==> config.mk <==
export PLATFORM = asap7
export DESIGN_NAME = instr_pipe_tracker
export DESIGN_NICKNAME = d
export VERILOG_FILES = /design/src/rtl/core_pkg.sv /design/src/rtl/pipe_stage_reg.sv /design/src/rtl/instr_pipe_tracker.sv
export SDC_FILE = /design/constraint.sdc
export NUM_CORES = 1
export LEC_CHECK = 0
export ABC_AREA = 1
export CORE_ASPECT_RATIO = 0.75
export CORE_UTILIZATION = 24
export CORNER = BC
export DETAILED_ROUTE_END_ITERATION = 10
export DONT_BUFFER_PORTS = 1
export HOLD_SLACK_MARGIN = 2.0
export PLACE_DENSITY = 0.39
export REMOVE_ABC_BUFFERS = 1
export SYNTH_ARGS = -nofsm -noshare
export SYNTH_HDL_FRONTEND = slang
export SYNTH_SLANG_ARGS = --single-unit
==> constraint.sdc <==
# times in ps, capacitances in fF
create_clock -name clk -period 190 [get_ports clk]
set_clock_uncertainty 10 [all_clocks]
set_input_delay 28.5 -clock clk [delete_from_list [all_inputs] [get_ports clk]]
set_output_delay 28.5 -clock clk [all_outputs]
set_load 5 [all_outputs]
==> src/rtl/core_pkg.sv <==
// Shared core definitions: RV32 opcodes, the canonical NOP word and the
// per-stage pipeline record used by the instruction tracker.
package core_pkg;

    typedef enum logic [6:0] {
        LOAD     = 7'b0000011,
        STORE    = 7'b0100011,
        BRANCH   = 7'b1100011,
        JALR     = 7'b1100111,
        MISC_MEM = 7'b0001111,
        JAL      = 7'b1101111,
        OP_IMM   = 7'b0010011,
        OP       = 7'b0110011,
        SYSTEM   = 7'b1110011,
        AUIPC    = 7'b0010111,
        LUI      = 7'b0110111
    } opcode_t;

    // addi x0,x0,0 with the always-11 low bits dropped
    localparam logic [31:2] NOP_INSTR = 30'h0000_0004;

    typedef struct packed {
        logic [31:2] instr;
        logic        valid;
    } stage_t;

    localparam stage_t BUBBLE = '{instr: NOP_INSTR, valid: 1'b0};

endpackage

==> src/rtl/pipe_stage_reg.sv <==
// One pipeline slot: holds a stage_t, loads a new one, or is squashed to a bubble.
module pipe_stage_reg
    import core_pkg::*;
(
    input  logic   clk,
    input  logic   reset_n,
    input  logic   load,
    input  logic   squash,
    input  stage_t d,
    output stage_t q
);

    always_ff @(posedge clk) begin
        if (!reset_n)    q <= BUBBLE;
        else if (squash) q <= BUBBLE;
        else if (load)   q <= d;
    end

endmodule

==> src/rtl/instr_pipe_tracker.sv <==
// Tracks the in-flight instruction per stage with stall/flush handling and a
// stall watchdog. Define INSTR_PIPE_TRACKER_PERF_EN for retire/stall counters.
module instr_pipe_tracker
    import core_pkg::*;
#(
    parameter int PIPELINE_LENGTH = 4,
    parameter int FLUSH_DEPTH     = 2,
    parameter int STALL_TIMEOUT   = 64
) (
    input  logic                             clk,
    input  logic                             reset_n,
    input  logic [31:2]                      in_instr,
    input  logic                             in_valid,
    output logic                             in_ready,
    input  logic                             stall,
    input  logic                             flush,
    output logic [PIPELINE_LENGTH-1:0][31:2] instr,
    output logic [PIPELINE_LENGTH-1:0]       stage_valid,
    output logic                             retire_valid,
    output logic [31:2]                      retire_instr,
    output logic                             stall_timeout
`ifdef INSTR_PIPE_TRACKER_PERF_EN
    ,
    output logic [31:0]                      perf_retired,
    output logic [31:0]                      perf_stalls
`endif
);

    localparam int CW = $clog2(STALL_TIMEOUT + 1);
    localparam logic [CW-1:0] CNT_MAX = CW'(STALL_TIMEOUT);

    stage_t [PIPELINE_LENGTH-1:0] st;
    stage_t [PIPELINE_LENGTH-1:0] d;
    logic   [PIPELINE_LENGTH-1:0] load;
    logic   [PIPELINE_LENGTH-1:0] squash;

    logic stall_only;
    assign stall_only = stall & ~flush;

    // A flush redirects fetch, so the wrong-path word is taken and dropped.
    assign in_ready = ~stall | flush;

    genvar g;
    generate
        for (g = 0; g < PIPELINE_LENGTH; g++) begin : g_stage
            localparam bit IN_FLUSH = (g < FLUSH_DEPTH);
            if (g == 0) begin : g_head
                assign d[g]      = '{instr: in_instr, valid: 1'b1};
                assign load[g]   = ~stall;
                assign squash[g] = (IN_FLUSH & flush) | (~stall & ~in_valid);
            end else if (g == 1) begin : g_bubble
                // Decode holds on stall, so the slot behind it becomes a bubble.
                assign d[g]      = st[g-1];
                assign load[g]   = 1'b1;
                assign squash[g] = (IN_FLUSH & flush) | stall_only;
            end else begin : g_tail
                assign d[g]      = st[g-1];
                assign load[g]   = 1'b1;
                assign squash[g] = IN_FLUSH & flush;
            end

            pipe_stage_reg u_stage (
                .clk     (clk),
                .reset_n (reset_n),
                .load    (load[g]),
                .squash  (squash[g]),
                .d       (d[g]),
                .q       (st[g])
            );

            assign instr[g]       = st[g].instr;
            assign stage_valid[g] = st[g].valid;
        end
    endgenerate

    assign retire_valid = st[PIPELINE_LENGTH-1].valid;
    assign retire_instr = st[PIPELINE_LENGTH-1].instr;

    logic [CW-1:0] stall_cnt;

    always_ff @(posedge clk) begin
        if (!reset_n) begin
            stall_cnt     <= '0;
            stall_timeout <= 1'b0;
        end else begin
            if (!stall_only)            stall_cnt <= '0;
            else if (stall_cnt != CNT_MAX) stall_cnt <= stall_cnt + 1'b1;
            if (stall_cnt == CNT_MAX)   stall_timeout <= 1'b1;
        end
    end

`ifdef INSTR_PIPE_TRACKER_PERF_EN
    always_ff @(posedge clk) begin
        if (!reset_n) begin
            perf_retired <= '0;
            perf_stalls  <= '0;
        end else begin
            if (retire_valid) perf_retired <= perf_retired + 32'd1;
            if (stall_only)   perf_stalls  <= perf_stalls + 32'd1;
        end
    end
`endif

endmodule
==> asap7_excerpts/config.mk <==
# Some lines of asap7/config.mk
# A value set with ?= is a default, which the design's own settings replace.
export DONT_USE_CELLS          = *x1p*_ASAP7* *xp*_ASAP7*
export DONT_USE_CELLS          += SDF* ICG*
export MIN_ROUTING_LAYER       ?= M2
export MIN_CLK_ROUTING_LAYER   ?= M4
export MAX_ROUTING_LAYER       ?= M7
==> asap7_excerpts/tech.lef <==
# Some lines of asap7/lef/asap7_tech_1x_201209.lef
LAYER M1
  TYPE ROUTING ;
  DIRECTION VERTICAL ;
  PITCH 0.036 ;
  WIDTH 0.018 ;
END M1
LAYER M2
  TYPE ROUTING ;
  DIRECTION HORIZONTAL ;
  WIDTH 0.018 ;
  PITCH 0.045 0.036 ;
END M2
LAYER M3
  TYPE ROUTING ;
  DIRECTION VERTICAL ;
  PITCH 0.036 ;
  WIDTH 0.018 ;
END M3
LAYER M4
  TYPE ROUTING ;
  DIRECTION HORIZONTAL ;
  PITCH 0.048 ;
  WIDTH 0.024 ;
END M4
LAYER M5
  TYPE ROUTING ;
  DIRECTION VERTICAL ;
  PITCH 0.048 ;
  WIDTH 0.024 ;
END M5
LAYER M6
  TYPE ROUTING ;
  DIRECTION HORIZONTAL ;
  PITCH 0.064 ;
  WIDTH 0.032 ;
END M6
LAYER M7
  TYPE ROUTING ;
  DIRECTION VERTICAL ;
  PITCH 0.064 ;
  WIDTH 0.032 ;
  TYPE ROUTING ;
  DIRECTION VERTICAL ;
END M7
# Some lines of asap7/lef/asap7sc7p5t_28_R_1x_220121a.lef
SITE asap7sc7p5t
  CLASS CORE ;
  SIZE 0.054 BY 0.270 ;
END asap7sc7p5t
==> asap7_excerpts/setRC.tcl <==
# Some lines of asap7/setRC.tcl
# kohm/um and fF/um, for estimates until the routed wires are extracted.
set_layer_rc -layer M2 -resistance 4.62311E-02 -capacitance 1.84542E-01
set_layer_rc -layer M3 -resistance 3.63251E-02 -capacitance 1.53955E-01
set_layer_rc -layer M4 -resistance 2.03083E-02 -capacitance 1.89434E-01
set_layer_rc -layer M5 -resistance 1.93005E-02 -capacitance 1.71593E-01
set_layer_rc -layer M6 -resistance 1.18619E-02 -capacitance 1.76146E-01
set_layer_rc -layer M7 -resistance 1.25311E-02 -capacitance 1.47030E-01
set_wire_rc -signal -resistance 3.23151E-02 -capacitance 1.73323E-01
set_wire_rc -clock -resistance 5.13971E-02 -capacitance 1.44549E-01
==> asap7_excerpts/cells.lib <==
/* Parts of the Liberty data used for synthesis and timing (excerpt, values as in the source). It
   holds, for a selection of cell families, the type with the most instances after synthesis of the
   first run. It also covers part of the worst setup path after synthesis of the first run. Delay
   tables are given for some arcs of that path. Units and nominal conditions, the same in each file,
   are given once. Everything else is left out. */
/* asap7/lib/NLDM/asap7sc7p5t_INVBUF_RVT_FF_nldm_220122.lib.gz */
library (asap7sc7p5t_INVBUF_RVT_FF_nldm_211120) {
  delay_model : table_lookup;
  capacitive_load_unit (1,ff);
  leakage_power_unit : "1pW";
  time_unit : "1ps";
  voltage_unit : "1V";
  nom_temperature : 0;
  nom_voltage : 0.77;
  operating_conditions (PVT_0P77V_0C) {
    process : 1;
    temperature : 0;
    voltage : 0.77;
  }
  lu_table_template (delay_template_7x7_x1) {
    variable_1 : input_net_transition;
    variable_2 : total_output_net_capacitance;
  }
  cell (BUFx2_ASAP7_75t_R) {
    area : 0.0729;
    leakage_power () {
      value : 86.9786;
    }
    pin (Y) {
      direction : output;
      function : "A";
    }
    pin (A) {
      direction : input;
      capacitance : 0.577042;
      rise_capacitance : 0.577042;
      fall_capacitance : 0.576706;
    }
  }
  cell (INVx1_ASAP7_75t_R) {
    area : 0.04374;
    leakage_power () {
      value : 32.6162;
    }
    pin (Y) {
      direction : output;
      function : "!A";
      timing () {
        related_pin : "A";
        timing_sense : negative_unate;
        timing_type : combinational;
        cell_rise (delay_template_7x7_x1) {
          index_1 ("5, 10, 20, 40, 80, 160, 320");
          index_2 ("0.72, 1.44, 2.88, 5.76, 11.52, 23.04, 46.08");
          values ( \
            "5.14806, 7.10554, 10.9386, 18.4988, 33.611, 63.8098, 124.057", \
            "6.61307, 8.77241, 12.5882, 20.1878, 35.2695, 65.3812, 125.717", \
            "8.68634, 11.5546, 16.0743, 23.6779, 38.7117, 68.7532, 129.057", \
            "11.5826, 15.3862, 21.4407, 30.6086, 45.8807, 76.0423, 136.01", \
            "15.5679, 20.7902, 28.861, 41.2033, 59.6935, 89.9615, 149.886", \
            "21.3729, 28.3053, 39.0587, 55.8996, 80.5968, 117.616, 178.899", \
            "30.1036, 39.2435, 53.6985, 75.924, 109.691, 159.007, 233.942" \
          );
        }
      }
    }
    pin (A) {
      direction : input;
      capacitance : 0.683716;
      rise_capacitance : 0.683678;
      fall_capacitance : 0.683716;
    }
  }
}
/* asap7/lib/NLDM/asap7sc7p5t_SIMPLE_RVT_FF_nldm_211120.lib.gz */
library (asap7sc7p5t_SIMPLE_RVT_FF_nldm_250407) {
  lu_table_template (delay_template_7x7) {
    variable_1 : input_net_transition;
    variable_2 : total_output_net_capacitance;
  }
  cell (AND2x2_ASAP7_75t_R) {
    area : 0.08748;
    cell_leakage_power : 91.3895;
    leakage_power () {
      value : 91.3895;
    }
    pin (Y) {
      direction : output;
      function : "(A * B)";
    }
    pin (A) {
      direction : input;
      capacitance : 0.565527;
      rise_capacitance : 0.565527;
      fall_capacitance : 0.554236;
    }
    pin (B) {
      direction : input;
      capacitance : 0.577011;
      rise_capacitance : 0.576139;
      fall_capacitance : 0.577011;
    }
  }
  cell (NOR2x1_ASAP7_75t_R) {
    area : 0.08748;
    cell_leakage_power : 45.8729;
    leakage_power () {
      value : 45.8729;
    }
    pin (Y) {
      direction : output;
      function : "(!A * !B)";
    }
    pin (A) {
      direction : input;
      capacitance : 1.08944;
      rise_capacitance : 1.05275;
      fall_capacitance : 1.08944;
    }
    pin (B) {
      direction : input;
      capacitance : 1.10419;
      rise_capacitance : 1.10419;
      fall_capacitance : 1.10223;
    }
  }
  cell (NOR2x2_ASAP7_75t_R) {
    area : 0.1458;
    pin (Y) {
      direction : output;
      function : "(!A * !B)";
      timing () {
        related_pin : "A";
        timing_sense : negative_unate;
        timing_type : combinational;
        cell_fall (delay_template_7x7) {
          index_1 ("5, 10, 20, 40, 80, 160, 320");
          index_2 ("1.44, 2.88, 5.76, 11.52, 23.04, 46.08, 92.16");
          values ( \
            "6.93264, 8.73211, 12.1946, 18.9811, 32.4361, 59.2911, 112.931", \
            "8.44666, 10.2645, 13.7471, 20.5541, 34.041, 60.8854, 114.546", \
            "10.7156, 13.02, 16.8879, 23.7455, 37.2477, 64.1424, 117.774", \
            "13.7775, 16.8085, 21.8272, 29.9906, 43.7167, 70.5953, 124.258", \
            "17.9366, 21.8517, 28.4557, 39.1611, 55.9979, 83.5882, 137.283", \
            "23.6692, 28.6913, 37.2894, 51.4539, 73.5418, 107.884, 163.325", \
            "31.7071, 38.2692, 49.5177, 67.7089, 96.9505, 142.348, 211.687" \
          );
        }
      }
    }
    pin (A) {
      direction : input;
      capacitance : 2.10831;
      rise_capacitance : 2.03878;
      fall_capacitance : 2.10831;
    }
    pin (B) {
      direction : input;
      capacitance : 2.22658;
      rise_capacitance : 2.22658;
      fall_capacitance : 2.22236;
    }
  }
}
/* asap7/lib/NLDM/asap7sc7p5t_SEQ_RVT_FF_nldm_220123.lib */
library (asap7sc7p5t_SEQ_RVT_FF_nldm_220123) {
  cell (DFFHQNx1_ASAP7_75t_R) {
    area : 0.2916;
    leakage_power () {
      value : 150.698;
    }
    pin (QN) {
      direction : output;
      function : "IQN";
    }
    pin (CLK) {
      direction : input;
      capacitance : 0.52201;
      rise_capacitance : 0.517449;
      fall_capacitance : 0.52201;
    }
    pin (D) {
      direction : input;
      capacitance : 0.62135;
      rise_capacitance : 0.62135;
      fall_capacitance : 0.619256;
    }
    ff (IQN,IQNN) {
      clocked_on : "CLK";
      next_state : "!D";
    }
  }
}
---- After elaboration in Yosys (flattened, before gate mapping) ----
Index checks and enable logic that the tools add are counted.
word-level totals
  bits of input ports ..................... 35
  flip-flop bits (word level) ............. 132
cells by class
  bitwise logic cells ..................... 9
  eq/ne operators ......................... 2
  add/subtract/negate cells ............... 1
  reduce and logical (&&, ||, !) cells .... 3
operators by type and width
  kind                                                            count
  7-bit by 1-bit adder with 7-bit output (second input constant)  1
  7-bit == test (second input constant)                           1
  7-bit != test (second input constant)                           1
  1-bit inverter                                                  4
  2-bit OR reduction                                              2
  1-bit bitwise OR                                                3
  1-bit bitwise AND                                               2
  2-bit AND reduction                                             1

---- Longest topological paths before layout ----
Gate-level depths: netlist of the first run.
  word-level depth ........................ 4
  depth in mapped cells ................... 5

---- Cells and area by module ----
From an unflattened synthesis of the first run, not the netlist that was laid out.
unflattened totals
  cell total of the unflattened synthesis .. 761
  area total of the unflattened synthesis .. 104.816 um^2
by module, submodules not included
  module              cells each  times used  area each (um^2)  seq. area each (um^2)
  pipe_stage_reg      170         4           24.028            9.040
  instr_pipe_tracker  81          1           8.704             2.333

---- Worst setup path after synthesis of the first run ----
No wires, ideal clock.
  kind .................................... reg-to-reg
  start ................................... register stall_cnt[0]
  end ..................................... register stall_cnt[3]
  data required time ...................... 164.7 ps
  cell stages (with the launch flop) ...... 6
  path slack .............................. 51.8 ps
  buffers on the path ..................... 0
  arrival time ............................ 112.9 ps
  cell sequence ........................... DFFHQNx1 NOR2x2 INVx1 NOR2x1 XOR2x2 NOR2x1
on the way
  longest elaborated chain between the ends .. 1
  elaborated cells between the ends (all ways) .. 2
  classes of those cells .................. add/sub (1); eq/ne (1)
RTL lines
  item                                                                            line                      text
  start, declared                                                                 instr_pipe_tracker.sv:79  logic [CW-1:0] stall_cnt;
  start signal, assigned                                                          instr_pipe_tracker.sv:87  else if (stall_cnt != CNT_MAX) stall_cnt <= stall_cnt + 1'b1;
  7-bit by 1-bit adder with 7-bit output / 7-bit != test (equally long branches)  instr_pipe_tracker.sv:87
Parallel ways exist; a longest one is shown, timed or not.
A chain may end at the register's enable or synchronous reset.

---- Final worst setup path of the first run ----
  start ................................... register g_stage[3].u_stage.q[12] in the netlist's numbering
  end ..................................... output port retire_instr[13] in the netlist's numbering
RTL lines
  item                    line                      text
  start, declared         pipe_stage_reg.sv:10      output stage_t q
  start signal, assigned  pipe_stage_reg.sv:14      if (!reset_n) q <= BUBBLE;
  start signal, assigned  pipe_stage_reg.sv:15      else if (squash) q <= BUBBLE;
  start signal, assigned  pipe_stage_reg.sv:16      else if (load) q <= d;
  end, declared           instr_pipe_tracker.sv:20  output logic [31:2] retire_instr,
No word-level cell between the ends.

---- Cells and area after synthesis of the first run, for the excerpt's cell types ----
cells by type
  cell                           count  area (um^2)
  DFFHQNx1                       132    38.491
  INVx1                          128    5.599
  NOR2x1                         97     8.486
  AND2x2                         58     5.074
  BUFx2                          34     2.479
  NOR2x2                         2      0.292
  types not in the excerpt (14)  79     7.596
  all cells                      530    68.016

---- Cell delays on the worst setup path before layout of the first run ----
No wires, ideal clock.
start of the path
  kind .................................... reg-to-reg
  launch clock arrival .................... 0.0 ps
arcs
  cell      timing arc  transitions   input transition (ps)  fanout  load capacitance (fF)  cell delay (ps)
  DFFHQNx1  CLK to QN   rise to rise  0.0                    3       4.20                   45.2
  NOR2x2    A to Y      rise to fall  33.3                   5       4.62                   18.3
  INVx1     A to Y      fall to rise  21.3                   2       1.72                   12.7
  NOR2x1    B to Y      rise to fall  15.7                   1       1.00                   9.0
  XOR2x2    A to Y      fall to fall  15.1                   1       1.10                   21.3
  NOR2x1    B to Y      fall to rise  8.0                    1       0.62                   6.5
at the end point
  arrival time ............................ 112.9 ps
  data required time ...................... 164.7 ps
  path slack .............................. 51.8 ps

==> impl_summary.txt, run 1 <==
----------------------------------------------------
[Timing]
  Final hold viol count ... 0
  Clock period minus final worst setup slack ... 172 ps
  Setup Viol. Count Final ... 0
  Max Freq ... 5830 MHz
  Summed negative setup slack over all endpoints ... 0 ps
  Unrepaired setup endpoints after global routing ... no
  Pins over their slew limit ... 0
  Rel. slew slack ... 74.0%
  Ratio of final minimum period to clock period ... 90.3%
  Hold slack final ... 5.79 ps
  Least setup slack across all paths after layout ... 18.4 ps
  Slew @ Worst Pin ... 83.2 ps

[Worst setup path]
  Highest cell delay on the worst timing path ... 36 ps
  Logic depth of the worst path, buffers included ... 1
  Flop-to-flop setup slack ... 52 ps
  Critical R2R Capture ... stall_cnt[3]
  Arrival @ worst endpoint ... 133 ps
  Origin of the worst setup path ... g_stage[3].u_stage.q[12]
  Slowest CP cell ... DFFHQNx1_ASAP7_75t_R
  Critical Path RT ... 152 ps
  Category of the critical setup timing path ... flop to output pin
  Kind of cell with the highest combined delay on the critical path ... flip-flops
  Worst reg-to-reg path cell count ... 5
  Timing endpoint of the critical path ... retire_instr[13]
  Startpoint of the worst-slack reg-to-reg timing path ... stall_cnt[0]
  Bufs and invs on worst path ... 1
  Cell breakdown of the critical path ... INVx1
  Setup crit end kind ... output pin
  Largest fanout on the critical path ... 2
  Kind of start point of the critical path ... flop

[Synth]
  Dominant cells by area after synthesis ... DFFHQNx1_ASAP7_75t_R (57%), NOR2x1_ASAP7_75t_R (12%), INVx1_ASAP7_75t_R (8.2%)
  Commonest cells in the synthesized netlist ... DFFHQNx1_ASAP7_75t_R (132), INVx1_ASAP7_75t_R (128), NOR2x1_ASAP7_75t_R (97)
  Post-synth design cell area ... 68.0 sq um
  Per-instance average area after synthesis ... 0.128 sq um
  Count of different cell masters after synthesis ... 20
  Most common flop cell mapped by yosys ... DFFHQNx1_ASAP7_75t_R
  Seq cells post-synth ... 132
  Most instantiated library cell after synthesis ... DFFHQNx1_ASAP7_75t_R
  Area leader, netlist ... DFFHQNx1_ASAP7_75t_R
  Post-synth ARST share ... 0%
  Synthesized instance count ... 530
  Yosys top cell area share ... 56.6%
  Count of yosys warnings during synthesis ... 1
  Share of the yosys chip area belonging to registers ... 56.6%

[Placement]
  HPWL after detailed placement ... 967 um
  Pre-CTS worst setup slack ... 45.3 ps
  Final estimated routing congestion in global placement ... 0.515
  Port bufs ... 0
  Placed instance count ... 601

[Clock network]
  Clock tree from TritonCTS ... built
  Clock input transition at the sequential cells of the worst setup and hold paths ... 14 ps
  Cts bufs inserted ... 17
  Post-cts resize count ... 0
  CTS Root Buffer Type ... BUFx4_ASAP7_75t_R
  CTS H-Tree Depth ... 4
  Clk buf depth ... 2
  Worst skew pair latency ... 63 ps
  Sink count of the clock tree ... 132

[Hold path]
  HP Class ... primary input to flop

[Routing]
  Count of routing violations after the opening detailed-route iteration ... 43
  Initial DRT Pass Iterations ... 2
  Antenna-violating nets left ... 0
  Via total after detailed routing ... 3,954
  WL/cell ... 1.80 um
  Post-Route WL ... 1.34 mm
  Avg Vias per Cell ... 5.34
  Post-detailed-route DRC marker count ... 0

[Power and ir drop]
  Leakage ... 47.0 nW
  Maximum vdd ir drop ... 6890 uV
  P per Cell Area ... 28,400 nW/um^2

[Final layout]
  Fin cells ... 740
  Growth of design area from synthesis to finish ... 19.6%
  Proportion of layout cells with a drive suffix above 1 ... 35.6%
  Post-layout util ... 29.3%
  Post-layout nets ... 656
  Diodes inserted ... 0

[Global route]
  Global-route total usage across every layer ... 4.70%
  Vias in the first global route ... 3,919
  Pin count of the biggest net entering global routing ... 33
  Global route overflow ... 0
  Global-route wire length before repair ... 2.04 mm

[Floorplanning]
  Initial standard-cell utilization of the core ... 24.5%
  Area of the core region ... 277 sq um
  Number of rows in the core area ... 53
  Top Ports ... 192
  Die width ... 21.4 um
  Die height ... 16.6 um
  DIE AREA ... 355 sq um

[Job]
  Max-cap viol count ... 0

[Status]
  Result of the run ... complete, no violations

----------------------------------------------------
placed cells by master, fill, tap and decap left out, types with 4 or more instances in the layout:
cell	Yosys	layout
AOI21x1_ASAP7_75t_R	5	5
AO21x1_ASAP7_75t_R	29	29
AND2x2_ASAP7_75t_R	58	58
INVx5_ASAP7_75t_R	1	4
NAND2x1_ASAP7_75t_R	12	12
BUFx3_ASAP7_75t_R	12	12
INVx3_ASAP7_75t_R	0	4
BUFx10_ASAP7_75t_R	0	16
BUFx2_ASAP7_75t_R	34	109
INVx1_ASAP7_75t_R	128	128
NOR2x1_ASAP7_75t_R	97	97
DFFHQNx1_ASAP7_75t_R	132	132
cell type report:
cell class | instances | area (sq um)
clock inverter | 9 | 0.831
clock buffer | 23 | 4.21
inverter | 132 | 5.88
multi-input combinational | 217 | 19.7
timing repair buffer | 121 | 9.14
sequential | 132 | 38.5
tap | 106 | 3.09
fill | 1301 | 196
registers in the layout, summed over array words and instances, names as in the netlist:
signal / count
g_stage.u_stage.q: 124
stall_cnt: 7
stall_timeout: 1
cell families (layout without fill, tap and decap cells):
logic type	Yosys count	after routing	share of synthesized area [%]
flip-flops	132	132	56.6
AO/OA/AOI/OAI	39	39	5.38
buffers and inverters	181	285	14.5
AND/OR/NAND/NOR	175	175	22.9
XOR/XNOR	3	3	0.707
per-stage QoR:
stage,power (mW),instance area (sq um)
final,2.31,81.3
after global routing,2.38,81.3
after CTS,2.34,81.3
after detailed placement,1.20,68.5
after global placement,1.20,68.5
after floorplan,1.18,64.0
worst register-to-register path, delay by kind of cell (launching register included):
family	cells	stage delay, ps
buffers and inverters	1	14
AND/OR/NAND/NOR	3	36
flip-flops	1	49
XOR/XNOR	1	22
report_power, final:
group          total, mW  internal (mW)  switching, mW
combinational      0.141         0.0636         0.0777
sequential          1.07           1.06        0.00705
clock               1.10          0.637          0.465
total               2.31           1.76          0.550
layer usage:
layer,track usage [%],vias to the layer above,routed length [um]
M7,0,-,0
M6,0,0,0
M5,2.42,0,87
M4,3.24,134,158
M3,8.05,231,545
M2,9.73,1945,544
M1,-,1644,-
timing repair:
item | 4_1_cts | 5_1_grt
setup buffers | 0 | 0
hold endpoints to repair | 80 | 1
hold buffers | 106 | 1
how the worst min path moves through the flow:
stage,depth (start not counted),startpoint,endpoint
3_3_place_gp,1,reset_n,g_stage[2].u_stage.q[3]
3_5_place_dp,1,reset_n,g_stage[2].u_stage.q[3]
4_1_cts,5,in_instr[26],g_stage[0].u_stage.q[25]
2_1_floorplan,1,reset_n,g_stage[2].u_stage.q[3]
6_report,5,in_instr[25],g_stage[0].u_stage.q[24]
5_1_grt,5,in_instr[21],g_stage[0].u_stage.q[20]
Power figures use the tool's default switching activity.
==> run 2, diff against run 1 <==
RECOVER_POWER = 50   (was unset)
==> run 2 against run 1 <==
  * Fmax fell by 5.3%
  * Sequential share of layout area is 0.24 points higher
  * Clock power about the same
  * Cell area shrank 0.50%
  * Sequential cell count is the same
  * Sequential power is essentially flat
  * Register-to-register slack is essentially flat
  * Non-clock buffer count unchanged
  * Global-route usage did not move
  * Clock-buffer cell count is the same
  * Worst hold slack about the same
  * Critical path type is now primary input to flop
==> impl_summary.txt, run 2 (synthesis results as in run 1) <==
----------------------------------------------------
[Final layout]
  Growth of design area from synthesis to finish ... 19.0%
  Filler instances ... 1,307 (+0.46%)
  Number of flip-flops in the largest register ... 124 (unchanged)
  Final design instance area without fill ... 80.9 sq um (-0.50%)
  Most flop-heavy register ... g_stage.u_stage.q
  Proportion of layout cells with a drive suffix above 1 ... 35.2% (-0.47 points)
  Leading cell types in the layout, fill and taps excluded ... DFFHQNx1_ASAP7_75t_R (132), INVx1_ASAP7_75t_R (130), BUFx2_ASAP7_75t_R (120)
  Post-layout nets ... 656 (unchanged)
  Most common cell after layout, fill and taps aside ... DFFHQNx1_ASAP7_75t_R
  Largest registers ... g_stage.u_stage.q x124, stall_cnt x7, stall_timeout x1
  Sequential Area ... 38.5 sq um (unchanged)
  Multi-input logic area ... 19.6 sq um (-0.30%)
  Fin cells ... 740 (unchanged)
  Diodes inserted ... 0 (unchanged)

[Global route]
  Vias in the first global route ... 3,919 (unchanged)
  Pin count of the biggest net entering global routing ... 33 (unchanged)
  Global route overflow ... 0 (unchanged)
  Global-route wire length before repair ... 2.04 mm (unchanged)
  Global-route total usage across every layer ... 4.70% (unchanged)

[Routing]
  Detailed-routed wire length on M3 ... 544 um (-0.18%)
  Post-detailed-route DRC marker count ... 0 (unchanged)
  Via total after detailed routing ... 3,948 (-0.15%)
  M2 wire length ... 541 um (-0.55%)
  Initial DRT Pass Iterations ... 3 (+1)
  Routed length on M4 ... 163 um (+3.2%)
  Count of routing violations after the opening detailed-route iteration ... 49 (+14%)
  Highest Signal Layer ... M5
  Antenna-violating nets left ... 0 (unchanged)
  WL/cell ... 1.81 um (+0.15%)
  Avg Vias per Cell ... 5.34 (-0.15%)
  Post-Route WL ... 1.34 mm (+0.15%)

[Clock network]
  CTS H-Tree Depth ... 4 (unchanged)
  Sink count of the clock tree ... 132 (unchanged)
  # Post-CTS Setup Buffers ... 0 (unchanged)
  Worst skew pair latency ... 63 ps (about the same)
  Post-cts resize count ... 0 (unchanged)
  CTS Root Buffer Type ... BUFx4_ASAP7_75t_R
  Number of hold buffers added after cts ... 106 (unchanged)
  Clock input transition at the sequential cells of the worst setup and hold paths ... 12 ps (-2 ps)
  Clk buf depth ... 2 (unchanged)
  Cts bufs inserted ... 17 (unchanged)
  Clock tree from TritonCTS ... built

[Floorplanning]
  Initial standard-cell utilization of the core ... 24.5% (unchanged)
  DIE AREA ... 355 sq um (unchanged)
  Top Ports ... 192 (unchanged)
  Die width ... 21.4 um (unchanged)
  Area of the core region ... 277 sq um (unchanged)
  Number of rows in the core area ... 53 (unchanged)
  Die height ... 16.6 um (unchanged)

[Worst setup path]
  Kind of start point of the critical path ... primary input
  Bufs and invs on worst path ... 5 (+4)
  Kind of cell with the highest combined delay on the critical path ... buffers and inverters
  Setup crit end kind ... flop
  Arrival @ worst endpoint ... 224 ps (+91 ps)
  Category of the critical setup timing path ... primary input to flop
  Highest cell delay on the worst timing path ... 53 ps (+17 ps)
  Critical Path RT ... 233 ps (+81 ps)
  Slowest CP cell ... BUFx2_ASAP7_75t_R
  Top cell by count, worst path ... BUFx2_ASAP7_75t_R
  Cell breakdown of the critical path ... BUFx2 > INVx2 > BUFx2 > NOR2x1 > AO21x1 > BUFx2 > AND2x2 > BUFx2
  Largest fanout on the critical path ... 32 (+30)

[Placement]
  Port bufs ... 0 (unchanged)
  HPWL after detailed placement ... 967 um (unchanged)
  Placed instance count ... 601 (unchanged)
  Cell Area, Placed ... 68.5 sq um (unchanged)
  Final estimated routing congestion in global placement ... 0.515 (unchanged)

[Timing]
  Final hold viol count ... 0 (unchanged)
  Pins over their slew limit ... 0 (unchanged)
  Ratio of final minimum period to clock period ... 95.4% (+5.1 points)
  Slew @ Worst Pin ... 146 ps (+62.7 ps)
  Rel. slew slack ... 54.4% (-20 points)
  Clock period minus final worst setup slack ... 181 ps (+9.68 ps)
  Unrepaired setup endpoints after global routing ... no
  Hold slack final ... 5.81 ps (+0.0163 ps)
  Max Freq ... 5520 MHz (-5.3%)
  Setup Viol. Count Final ... 0 (unchanged)

[Power and ir drop]
  P per Cell Area ... 28,500 nW/um^2 (+0.34%)
  Maximum vdd ir drop ... 6880 uV (about the same)
  PnR Total Power ... 2.31 mW (-0.16%)
  Leakage ... 46.5 nW (-1.2%)

[Hold path]
  HP Class ... primary input to flop

[Status]
  Result of the run ... complete, no violations

[Job]
  Max-cap viol count ... 0 (unchanged)

----------------------------------------------------
==> run 2: tightest hold or removal path: stages <==
cell and delay [ps]:
BUFx2_ASAP7_75t_R 10, AO21x1_ASAP7_75t_R 13, BUFx2_ASAP7_75t_R 12, AND2x2_ASAP7_75t_R 13
BUFx2_ASAP7_75t_R 12
==> run 2: path summary, 6_finish.rpt <==
check,from,end,slack [ps],depth (start not counted)
min reg2reg,g_stage[2].u_stage.q[2],g_stage[3].u_stage.q[2],23,1
max,stall,g_stage[0].u_stage.q[1],9,8
min,in_instr[25],g_stage[0].u_stage.q[24],6,5
max reg2reg,stall_cnt[0],stall_cnt[3],51,5
==> run 2: layout make-up <==
type,count,share of cell area (%)
repair buffers,121,11.0
clock inverters,9,1.03
clock buffers,23,5.21
flip-flops and latches,132,47.6
well taps,106,3.82
multi-input cells,217,24.3
inverters,132,7.17
==> run 2: stage by stage <==
stage          worst slack (ps)  util (%)  TNS [ps]
2_1_floorplan             -17.7         -     -81.9
3_3_place_gp               47.5      24.7         0
3_5_place_dp               45.3      24.7         0
4_1_cts                    11.7      29.3         0
5_1_grt                    6.20      29.2         0
6_report                   8.70      29.2         0
==> run 2: routing by layer <==
layer	GRT usage [%]	vias up
M6	0	0
M3	8.05	241
M1	-	1644
M2	9.73	1931
M5	2.42	0
M4	3.24	132
M7	0	-
==> run 2: where the power goes <==
group / leakage [nW] / internal (mW) / switching, mW
Clock: 4.56 / 0.637 / 0.465
Sequential: 21.6 / 1.06 / 0.00705
Combinational: 20.3 / 0.0610 / 0.0765
==> run 3, diff against run 2 <==
==> constraint.sdc (replaced) <==
# times in ps, capacitances in fF
create_clock -name clk -period 180 [get_ports clk]
set_clock_uncertainty 10 [all_clocks]
set_input_delay 36 -clock clk [delete_from_list [all_inputs] [get_ports clk]]
set_output_delay 36 -clock clk [all_outputs]
set_load 5 [all_outputs]
==> run 3 against run 2 <==
  * Non-clock buffer count down 7
  * Via count down 1.6%
  * Register-to-register slack worse by 13 ps
  * Critical path depth down 7
  * Cell count down 1.2%
  * Sequential power up 6%
==> impl_summary.txt, run 3 (synthesis results as in run 1) <==
----------------------------------------------------
[Power and ir drop]
  Switching power of the nets ... 543 uW (-1.0%)
  Internal portion of total power ... 2.02 mW (+15%)
  Clk pwr share ... 50.2% (+2.5 points)
  Leakage ... 47.9 nW (+3.2%)
  P per Cell Area ... 31,300 nW/um^2 (+9.7%)
  PnR Total Power ... 2.56 mW (+11%)
  Combinational share of power ... 5.6% (-0.4 points)
  Sequential cell fraction of total power ... 44.1% (-2.2 points)
  Maximum vdd ir drop ... 9520 uV (+38%)
  Switching share of power ... 21.2% (-2.5 points)

[Timing]
  Slew @ Worst Pin ... 129 ps (-16.7 ps)
  Hold slack final ... 9.42 ps (+3.61 ps)
  Ratio of final minimum period to clock period ... 96.5%
  Clock period minus final worst setup slack ... 174 ps
  Rel. slew slack ... 59.6% (+5.2 points)
  Pins over their slew limit ... 0 (unchanged)
  Max Freq ... 5760 MHz
  Summed negative setup slack over all endpoints ... 0 ps (unchanged)
  Setup Viol. Count Final ... 0 (unchanged)
  Unrepaired setup endpoints after global routing ... no
  Final hold viol count ... 0 (unchanged)

[Routing]
  WL/cell ... 1.80 um (-0.51%)
  Post-Route WL ... 1.31 mm (-1.7%)
  Avg Vias per Cell ... 5.32 (-0.36%)
  Antenna-violating nets left ... 0 (unchanged)
  Post-detailed-route DRC marker count ... 0 (unchanged)
  Initial DRT Pass Iterations ... 4 (+1)
  Routed length on M4 ... 162 um (-0.61%)
  M2 wire length ... 524 um (-3.1%)
  Via total after detailed routing ... 3,886 (-1.6%)
  Detailed-routed wire length on M3 ... 549 um (+0.92%)
  Count of routing violations after the opening detailed-route iteration ... 54 (+10%)

[Hold path]
  HP Class ... primary input to flop

[Final layout]
  Most common cell after layout, fill and taps aside ... DFFHQNx1_ASAP7_75t_R
  Diodes inserted ... 0 (unchanged)
  Post-layout nets ... 649 (-1.1%)
  Most flop-heavy register ... g_stage.u_stage.q
  Largest registers ... g_stage.u_stage.q x124, stall_cnt x7, stall_timeout x1
  Growth of design area from synthesis to finish ... 20.2%
  Multi-input logic area ... 19.7 sq um (+0.30%)
  Sequential Area ... 38.5 sq um (unchanged)
  Leading cell types in the layout, fill and taps excluded ... DFFHQNx1_ASAP7_75t_R (132), BUFx2_ASAP7_75t_R (113), NOR2x1_ASAP7_75t_R (97)
  Filler instances ... 1,273 (-2.6%)
  Proportion of layout cells with a drive suffix above 1 ... 40.5% (+5.3 points)
  Final design instance area without fill ... 81.8 sq um (+1.1%)
  Number of flip-flops in the largest register ... 124 (unchanged)
  Fin cells ... 731 (-1.2%)

[Global route]
  Vias in the first global route ... 4,057 (+3.5%)
  Pin count of the biggest net entering global routing ... 32 (-3.0%)
  Global-route wire length before repair ... 2.06 mm (+0.73%)
  Global route overflow ... 0 (unchanged)
  Global-route total usage across every layer ... 4.72% (+0.017 points)

[Clock network]
  Clock tree from TritonCTS ... built
  CTS Root Buffer Type ... BUFx4_ASAP7_75t_R
  CTS H-Tree Depth ... 4 (unchanged)
  Worst skew pair latency ... 62 ps (about the same)
  Sink count of the clock tree ... 132 (unchanged)
  # Post-CTS Setup Buffers ... 0 (unchanged)
  Clk buf depth ... 2 (unchanged)
  Cts bufs inserted ... 17 (unchanged)
  Clock input transition at the sequential cells of the worst setup and hold paths ... 12 ps (about the same)

[Worst setup path]
  Critical Path RT ... 134 ps (-99 ps)
  Kind of start point of the critical path ... flop
  Slowest CP cell ... DFFHQNx1_ASAP7_75t_R
  Kind of cell with the highest combined delay on the critical path ... flip-flops
  Cell breakdown of the critical path ... INVx1
  Setup crit end kind ... output pin
  Bufs and invs on worst path ... 1 (-4)
  Flop-to-flop setup slack ... 39 ps (-13 ps)
  Largest fanout on the critical path ... 2 (-94%)
  Category of the critical setup timing path ... flop to output pin
  Highest cell delay on the worst timing path ... 41 ps (-12 ps)
  Arrival @ worst endpoint ... 128 ps (-96 ps)

[Floorplanning]
  Die width ... 21.4 um (unchanged)
  Initial standard-cell utilization of the core ... 24.5% (unchanged)
  Area of the core region ... 277 sq um (unchanged)
  Number of rows in the core area ... 53 (unchanged)
  DIE AREA ... 355 sq um (unchanged)
  Die height ... 16.6 um (unchanged)
  Top Ports ... 192 (unchanged)

[Placement]
  HPWL after detailed placement ... 972 um (+0.49%)
  Port bufs ... 0 (unchanged)
  Cell Area, Placed ... 68.6 sq um (+0.17%)
  Placed instance count ... 601 (unchanged)
  Final estimated routing congestion in global placement ... 0.524 (+1.8%)

[Status]
  Result of the run ... complete, no violations

[Job]
  Max-cap viol count ... 0 (unchanged)

----------------------------------------------------
-- run 3: area by class of cell --
| type | count | share of cell area (%) |
|---|---|---|
| timing repair buffer | 114 | 10.4 |
| inverter | 132 | 7.83 |
| multi-input combinational | 217 | 24.1 |
| clock inverter | 4 | 0.428 |
| sequential | 132 | 47.1 |
| tap | 106 | 3.78 |
| clock buffer | 26 | 6.45 |
-- run 3: through the flow --
stage | utilization (%) | setup WS, ps
3_3_place_gp | 24.7 | 32.0
6_report | 29.5 | 6.30
3_5_place_dp | 24.7 | 31.8
5_1_grt | 29.5 | 0.0806
4_1_cts | 29.4 | 0.299
2_1_floorplan | - | -35.2
-- run 3: path summary, 6_finish.rpt --
check / to / start / depth (start not counted)
setup / recovery: instr[11] / g_stage[0].u_stage.q[12] / 1
hold / removal: g_stage[2].u_stage.q[3] / reset_n / 5
setup reg to reg: stall_cnt[6] / stall_cnt[0] / 5
hold reg to reg: g_stage[3].u_stage.q[13] / g_stage[2].u_stage.q[13] / 1
-- run 3: what timing repair did --
item                                    CTS  global route
hold endpoints to repair                 56             0
hold buffers                            100             0
gates resized for setup                   5            32
pin swaps                                 0             0
gates cloned                              0             0
endpoints found under the setup margin   10            58
-- run 3: power groups by stage --
stage,registers (mW),clock network (mW),logic (mW)
finish,1.13,1.29,0.144
CTS,1.13,1.32,0.149
floorplan,1.16,0,0.0818
global placement,1.16,0,0.103
detailed placement,1.16,0,0.104
global route,1.13,1.35,0.152
-- run 3: layer usage --
layer  vias to the layer above  share of wire [%]  GRT usage [%]
M1                        1628                  -              -
M2                        1899                 40           9.50
M3                         228                 42           8.33
M4                         131                 12           3.36
M5                           0                5.9           2.30
M6                           0                  0              0
M7                           -                  0              0
